**src/rtl/fir_coef_tx.sv**
```systemverilog
// Coefficient transmitter for a serial-coefficient FIR datapath: sends a one-word
// preamble and NTAP table words, then paces incoming samples at most once per SPACING cycles.
module fir_coef_tx #(
  parameter int NTAP    = 64,
  parameter int SPACING = 64
) (
  input  logic        clk,
  input  logic        TX_restn,
  input  logic        cfg_we,
  input  logic [5:0]  cfg_addr,
  input  logic [15:0] cfg_data,
  input  logic        start,
  input  logic        s_valid,
  input  logic [15:0] s_data,
  output logic        s_ready,
  output logic [15:0] b,
  output logic [15:0] x,
  output logic        b_valid,
  output logic        busy,
  output logic        coef_done
);

  localparam int KW = (NTAP > 1) ? $clog2(NTAP) : 1;
  localparam int CW = (SPACING > 1) ? $clog2(SPACING) : 1;

  typedef enum logic [1:0] {IDLE, PREAMBLE, LOAD, STREAM} state_t;

  state_t        state_q, state_d;
  logic [KW-1:0] k_q, k_d;
  logic [CW-1:0] cnt_q, cnt_d;
  logic [15:0]   b_q, b_d;
  logic [15:0]   x_q, x_d;
  logic          bv_q, bv_d;
  logic          done_q, done_d;
  logic          ready;

  logic [15:0]   coef_q [NTAP];
  logic          coef_we;
  logic [KW-1:0] wr_idx;

  // The table only accepts writes while idle so a load in flight streams a stable snapshot.
  assign wr_idx  = cfg_addr[KW-1:0];
  assign coef_we = (state_q == IDLE) && cfg_we && (int'(cfg_addr) < NTAP);

  generate
    for (genvar gi = 0; gi < NTAP; gi++) begin : g_coef
      always_ff @(posedge clk or negedge TX_restn) begin
        if (!TX_restn) begin
          coef_q[gi] <= '0;
        end else if (coef_we && (wr_idx == KW'(gi))) begin
          coef_q[gi] <= cfg_data;
        end
      end
    end
  endgenerate

  assign ready = (state_q == STREAM) && (cnt_q == '0);

  always_comb begin
    state_d = state_q;
    k_d     = k_q;
    cnt_d   = cnt_q;
    b_d     = b_q;
    x_d     = x_q;
    bv_d    = 1'b0;
    done_d  = done_q;
    case (state_q)
      IDLE: begin
        if (start) begin
          state_d = PREAMBLE;
          b_d     = '0;
          k_d     = '0;
        end
      end
      PREAMBLE: begin
        state_d = LOAD;
        k_d     = '0;
        b_d     = coef_q[0];
      end
      LOAD: begin
        if (k_q == KW'(NTAP - 1)) begin
          state_d = STREAM;
          b_d     = '0;
          done_d  = 1'b1;
          cnt_d   = '0;
        end else begin
          k_d = k_q + 1'b1;
          b_d = coef_q[k_d];
        end
      end
      STREAM: begin
        // A slot at count zero is held until a sample arrives rather than skipped.
        if (ready && s_valid) begin
          x_d   = s_data;
          bv_d  = 1'b1;
          cnt_d = CW'(1);
        end else if (cnt_q != '0) begin
          cnt_d = (cnt_q == CW'(SPACING - 1)) ? '0 : cnt_q + 1'b1;
        end
      end
      default: state_d = IDLE;
    endcase
  end

  always_ff @(posedge clk or negedge TX_restn) begin
    if (!TX_restn) begin
      state_q <= IDLE;
      k_q     <= '0;
      cnt_q   <= '0;
      b_q     <= '0;
      x_q     <= '0;
      bv_q    <= 1'b0;
      done_q  <= 1'b0;
    end else begin
      state_q <= state_d;
      k_q     <= k_d;
      cnt_q   <= cnt_d;
      b_q     <= b_d;
      x_q     <= x_d;
      bv_q    <= bv_d;
      done_q  <= done_d;
    end
  end

  assign s_ready   = ready;
  assign b         = b_q;
  assign x         = x_q;
  assign b_valid   = bv_q;
  assign busy      = (state_q != IDLE);
  assign coef_done = done_q;

endmodule

```
**config.mk**
```make
export PLATFORM = ihp-sg13g2
export DESIGN_NAME = fir_coef_tx
export DESIGN_NICKNAME = d
export VERILOG_FILES = /design/src/rtl/fir_coef_tx.sv
export SDC_FILE = /design/constraint.sdc
export NUM_CORES = 2
export LEC_CHECK = 0
export ABC_AREA = 0
export BUFFER_PORTS_ARGS = -buffer_cell sg13g2_buf_2
export CAP_MARGIN = 5
export CORE_MARGIN = 20
export CORE_UTILIZATION = 65
export DETAILED_ROUTE_END_ITERATION = 8
export GPL_ROUTABILITY_DRIVEN = 0
export PLACE_DENSITY = 0.86
export REMOVE_ABC_BUFFERS = 1
export SLEW_MARGIN = 20
export SYNTH_ARGS = -nofsm -noshare
export SYNTH_HDL_FRONTEND = slang
export SYNTH_SLANG_ARGS = --single-unit
export TNS_END_PERCENT = 30
```
**constraint.sdc**
```tcl
create_clock -name clk -period 4.6 [get_ports clk]
set_input_delay 0.92 -clock clk [delete_from_list [all_inputs] [get_ports clk]]
set_output_delay 0.92 -clock clk [all_outputs]
set_load 0.02 [all_outputs]
```
# After elaboration in Yosys (flattened, before gate mapping)
# Index checks and enable logic that the tools add are counted.
# Widths: inputs -> output; s select.
# word_totals
word_cells	246
reg_bits	1072
# op_classes
addsub	2
n_eq_ne	72
n_reduce_logical	80
order_cmp	1
mux	19
n_bitwise	1
# op_table
operator	n
$eq 6x6->1 const B	34
$bmux 16 s6	1
$eq 6x5->1 const B	16
$logic_and 1x1->1	67
$mux 16	4
$eq 6x4->1 const B	8
$pmux 16 s3	1
$mux 6	6
$eq 6x3->1 const B	4
$pmux 6 s3	1
$add 6x1->6 const B	2
$eq 6x2->1 const B	2
$logic_not 6->1	2
$pmux 6 s2	1
$reduce_and 3->1	3
$ge 7x7->1 const B	1
$not 6->7	1
$eq 6x1->1 const B	1
$ne 2x2->1 const B	3
$pmux 2 s3	1
$reduce_and 2->1	3
$reduce_bool 6->1	1
$eq 2x2->1 const B	2
$mux 2	2
other kinds (6)	8

# Depth between registers and ports, before layout
# logic_depth
depth_word	7
ltp_mapped	12

# Worst setup path before layout
# OpenSTA, ideal clock, no wires.
# synth_timing
path_type	input to register
from	in cfg_addr[3]
to	reg coef_q[325] in the netlist's numbering
path_stages	9
path_slack_ns	2.625
path_buffers	5
arrival_time_ns	1.853
cell_sequence	buf_2 > nor2b_1 > buf_2 > nand3_1 > buf_1 > nor2_1 > buf_4 > buf_4 > mux2_1
# synth_via
elab_chain_len	2
# synth_lines
element	line	rtl
from (decl)	10	input logic [5:0] cfg_addr,
$eq 6x6->1	50	end else if (coef_we && (wr_idx == KW'(gi))) begin
$logic_and 1x1->1	50	
to (signal, indexed assignment)	51	coef_q[gi] <= cfg_data;
to (decl)	37	logic [15:0] coef_q [NTAP];
# Every way passes these cells.
# A chain may end at the register's enable or synchronous reset.

# Worst setup path after layout
# layout_timing
from	reg k_q[1]
to	reg b_q[1] (netlist: b[1])
# layout_via
elab_chain_len	7
word_cells_on_any_way	8
cone_classes	add/sub (1); eq/ne (1); mux (5); bitwise (1)
# layout_lines
element	line	rtl
from (decl)	29	logic [KW-1:0] k_q, k_d;
from (signal assigned)	116	k_q <= k_d;
$add 6x1->6	87	k_d = k_q + 1'b1;
$not 6->7 (implied by the code)	88	b_d = coef_q[k_d];
$bmux 16 s6	88	
$mux 16 (implied by the code) (2 in a row)	88	
$mux 16 *	81	if (k_q == KW'(NTAP - 1)) begin
$pmux 16 s3 *	67	case (state_q)
to (signal assigned)	110	b_q <= '0;
to (signal assigned)	118	b_q <= b_d;
to (decl)	31	logic [15:0] b_q, b_d;
# Every way passes the cells marked *; elsewhere a longest branch is shown, timed or not. The select of a mux whose other input is x is not followed.

==> summary.txt <==
Critical path
  – Crit-path max FO: 8
  – Worst setup path class: flop to flop
  – Crit path launch type: flop
  – Bufs and invs on worst path: 8
  – Req. time, crit path: 4880 ps
  – CP arrival: 3440 ps
  – CP Capture Type: flop
  – Crit-path most repeated cell: buf_1
  – Critical-path top delay cell: buf_1
  – CP max stage delay: 360 ps
  – Kind of cell adding the most delay to the critical path: buffers and inverters
  – Critical path, cell by cell: buf_1 > buf_1 > buf_1 > buf_1 > buf_1 > buf_1 > buf_1 > buf_1 > mux4_1 > mux4_1 > mux2_1 > nand2_1 > nand3_1

Outcome
  – Violated checks: max-fanout violations
  – Status: complete, but fails checks

Routing
  – Routed Antenna Nets: 0
  – DRC violations left: 0
  – Routed len/inst: slightly below 50 um
  – Via-per-instance ratio: between 8 and 9
  – Initial drt markers: 2,739
  – TritonRoute pass-1 iters: 5
  – Detailed-route via count: 32,766
  – DRT Wirelength: just under 200,000 um

Synthesis
  – Largest area contributor in the netlist: dfrbpq_1
  – Yosys warnings: 1
  – Synth Register Bits: 1,072
  – Seq/Total Area, Yosys: 57.1%
  – Synth Instances: approximately 3,500
  – Largest cells by area after synthesis: dfrbpq_1 (57%), mux2_1 (23%), mux4_1 (7.2%)
  – Mapped Avg Cell Area: 26.1 um^2
  – Post-synth top area share: 57.1%
  – Post-synthesis cell type count: 36
  – Main synth FF type: dfrbpq_1
  – Mapped cell area: ~0.092 mm^2

Run
  – Max-cap violations: 0

Timing
  – Max-fanout violation count: 1
  – Clock Skew: between 20 and 30 ps
  – WHS: about 290 ps
  – Measured slew at the worst slew-check pin: 886 ps
  – FMAX: between 300 and 400 MHz
  – Slew margin rel.: 64.7%
  – Tmin final: around 3200 ps
  – Final Max Tran Viols: 0
  – RSZ-0062 raised after global routing: false
  – Setup-failing EPs final: 0
  – Final period utilization: 68.7%
  – Final hold vios: 0

Global route
  – Total GRT Usage: 14.1%
  – First-pass GRT wire length: 284,000 um
  – Vias in the first global route: 33,881
  – Pin count of the biggest net entering global routing: 17
  – Global route overflow: 0
  – Initial antenna violation count: 0

CTS
  – H-tree depth: 5
  – TritonCTS Buffers: 183
  – Clock Latency Late Sink: 420 ps
  – CTS tree: done
  – Max Buffers Root-to-Sink: 4
  – Post-CTS Resized: 0
  – Worst-path clk slew: around 30 ps
  – Setup bufs post-CTS: 0
  – Clock root buffer: buf_16
  – CTS sink cnt: 1,072
  – Hold Buf Count CTS: 0

Final layout
  – Post-route cell area: 0.101 mm^2
  – Register area: 0.0525 mm^2
  – Share of layout cells above drive strength 1: 7.38%
  – Layout Cells excl Fill: 3,998
  – Antenna Cells: 0
  – Nets: 4,037
  – Area growth syn-to-layout: 9.52%
  – Fillers: 4,776
  – Multi-input logic area: 0.0343 mm^2

Placement
  – Post-DP Area: 0.0922 mm^2
  – Hpwl dp: 140,000 um
  – Placed cells: between 3,000 and 4,000
  – Buffers added on ports: between 70 and 80

Floorplan
  – I/O Pins: 79
  – Die width: ~420 um
  – Die height: between 400 and 500 um
  – Row count: 98
  – Initial Utilization: 66.1%
  – Well Taps: 0
  – Die ar.: 0.173 mm^2
  – Total core area: approximately 0.14 mm^2

Min path
  – Worst hold path class: flop to flop

Power and ir drop
  – Peak supply drop: 3.18 mV
  – P per Cell Area: 265 mW/mm^2
  – Pleak: around 3.3 uW
cells by family after synthesis:
logic type      count (synthesis)  synth area share, %
compound gates                317                 3.75
xor+xnor                        5               0.0789
buf+inv                       444                 5.71
flops                        1072                 57.1
mux                          1337                 30.2
simple gates                  345                 3.25
placed cells by master, fill, tap and decap left out, drive strengths merged:
cell	netlist	layout
or4	6	6
a21oi	58	58
nor3	18	18
nor2	103	103
a221oi	57	57
xnor2	5	5
a21o	13	13
nor4	11	11
nand3	43	43
and2	13	13
nand2b	14	14
mux2	1162	1162
mux4	175	175
dfrbpq	1072	1072
nor2b	24	24
or3	1	1
or2	7	7
and3	1	1
a22oi	121	121
and4	2	2
buf	424	902
nand3b	4	4
nand2	82	82
inv	20	20
o21ai	68	68
nand4	16	16
cell usage after synthesis, types with 5 or more instances:
master / count
buf_1: 142
o21ai_1: 68
mux4_1: 175
a22oi_1: 121
nand4_1: 16
a21o_1: 13
nor2_2: 15
mux2_1: 1162
nor3_1: 17
buf_2: 103
or4_1: 6
buf_8: 54
dfrbpq_1: 1072
nor2_1: 88
nor2b_1: 24
buf_4: 122
a21oi_1: 57
nor4_1: 10
a221oi_1: 57
inv_1: 18
or2_1: 7
and2_1: 13
nand2_1: 80
nand2b_1: 14
xnor2_1: 5
nand3_1: 43
power breakdown:
group	internal, uW	switching, uW	total (uW)
Combinational	2350	2330	4680
Clock	5980	2910	8890
Sequential	13000	160	13200
Total	21300	5410	26700
sequential cells by signal (all words and copies together) (netlist names):
| signal | cells |
|---|---|
| b | 16 |
| b_valid | 1 |
| cnt_q | 6 |
| coef_done | 1 |
| coef_q | 1024 |
| k_q | 6 |
| state_q | 2 |
| x | 16 |
final cells by class:
cell class,instances,area share [%]
flip-flops and latches,1072,52.1
repair buffers,713,5.29
inverters,20,0.112
clock buffers,189,8.50
multi-input cells,2004,34.0
through the flow:
step	worst slack [ps]	power [uW]	utilization (%)	setup TNS [ps]
4_1_cts	1510	26600	72.4	0
3_5_place_dp	1530	17800	66.2	0
5_1_grt	1270	27200	72.4	0
2_1_floorplan	-5130	18500	-	-113520
3_3_place_gp	1650	17700	66.2	0
6_report	1440	26700	72.4	0
metal layers:
metal	routed length, um	track usage, %
Metal5	1580	0.305
Metal3	83200	21.9
Metal4	11400	1.11
Metal2	96500	34.6
final timing paths:
path                            slack, ps  depth (start not counted)                       to                  start
worst min register to register        290                          1    coef_done$_DFFE_PN0P_  coef_done$_DFFE_PN0P_
worst min-delay path                  290                          1    coef_done$_DFFE_PN0P_  coef_done$_DFFE_PN0P_
min in group asynchronous             980                          2  coef_q[425]$_DFFE_PN0P_               TX_restn
max in group asynchronous            2360                          6  coef_q[889]$_DFFE_PN0P_               TX_restn
worst max-delay path                 1440                         13         b[1]$_DFFE_PN0P_     k_q[1]$_DFFE_PN0P_
worst max register to register       1440                         13         b[1]$_DFFE_PN0P_     k_q[1]$_DFFE_PN0P_
(Power assumes the default switching activity.)
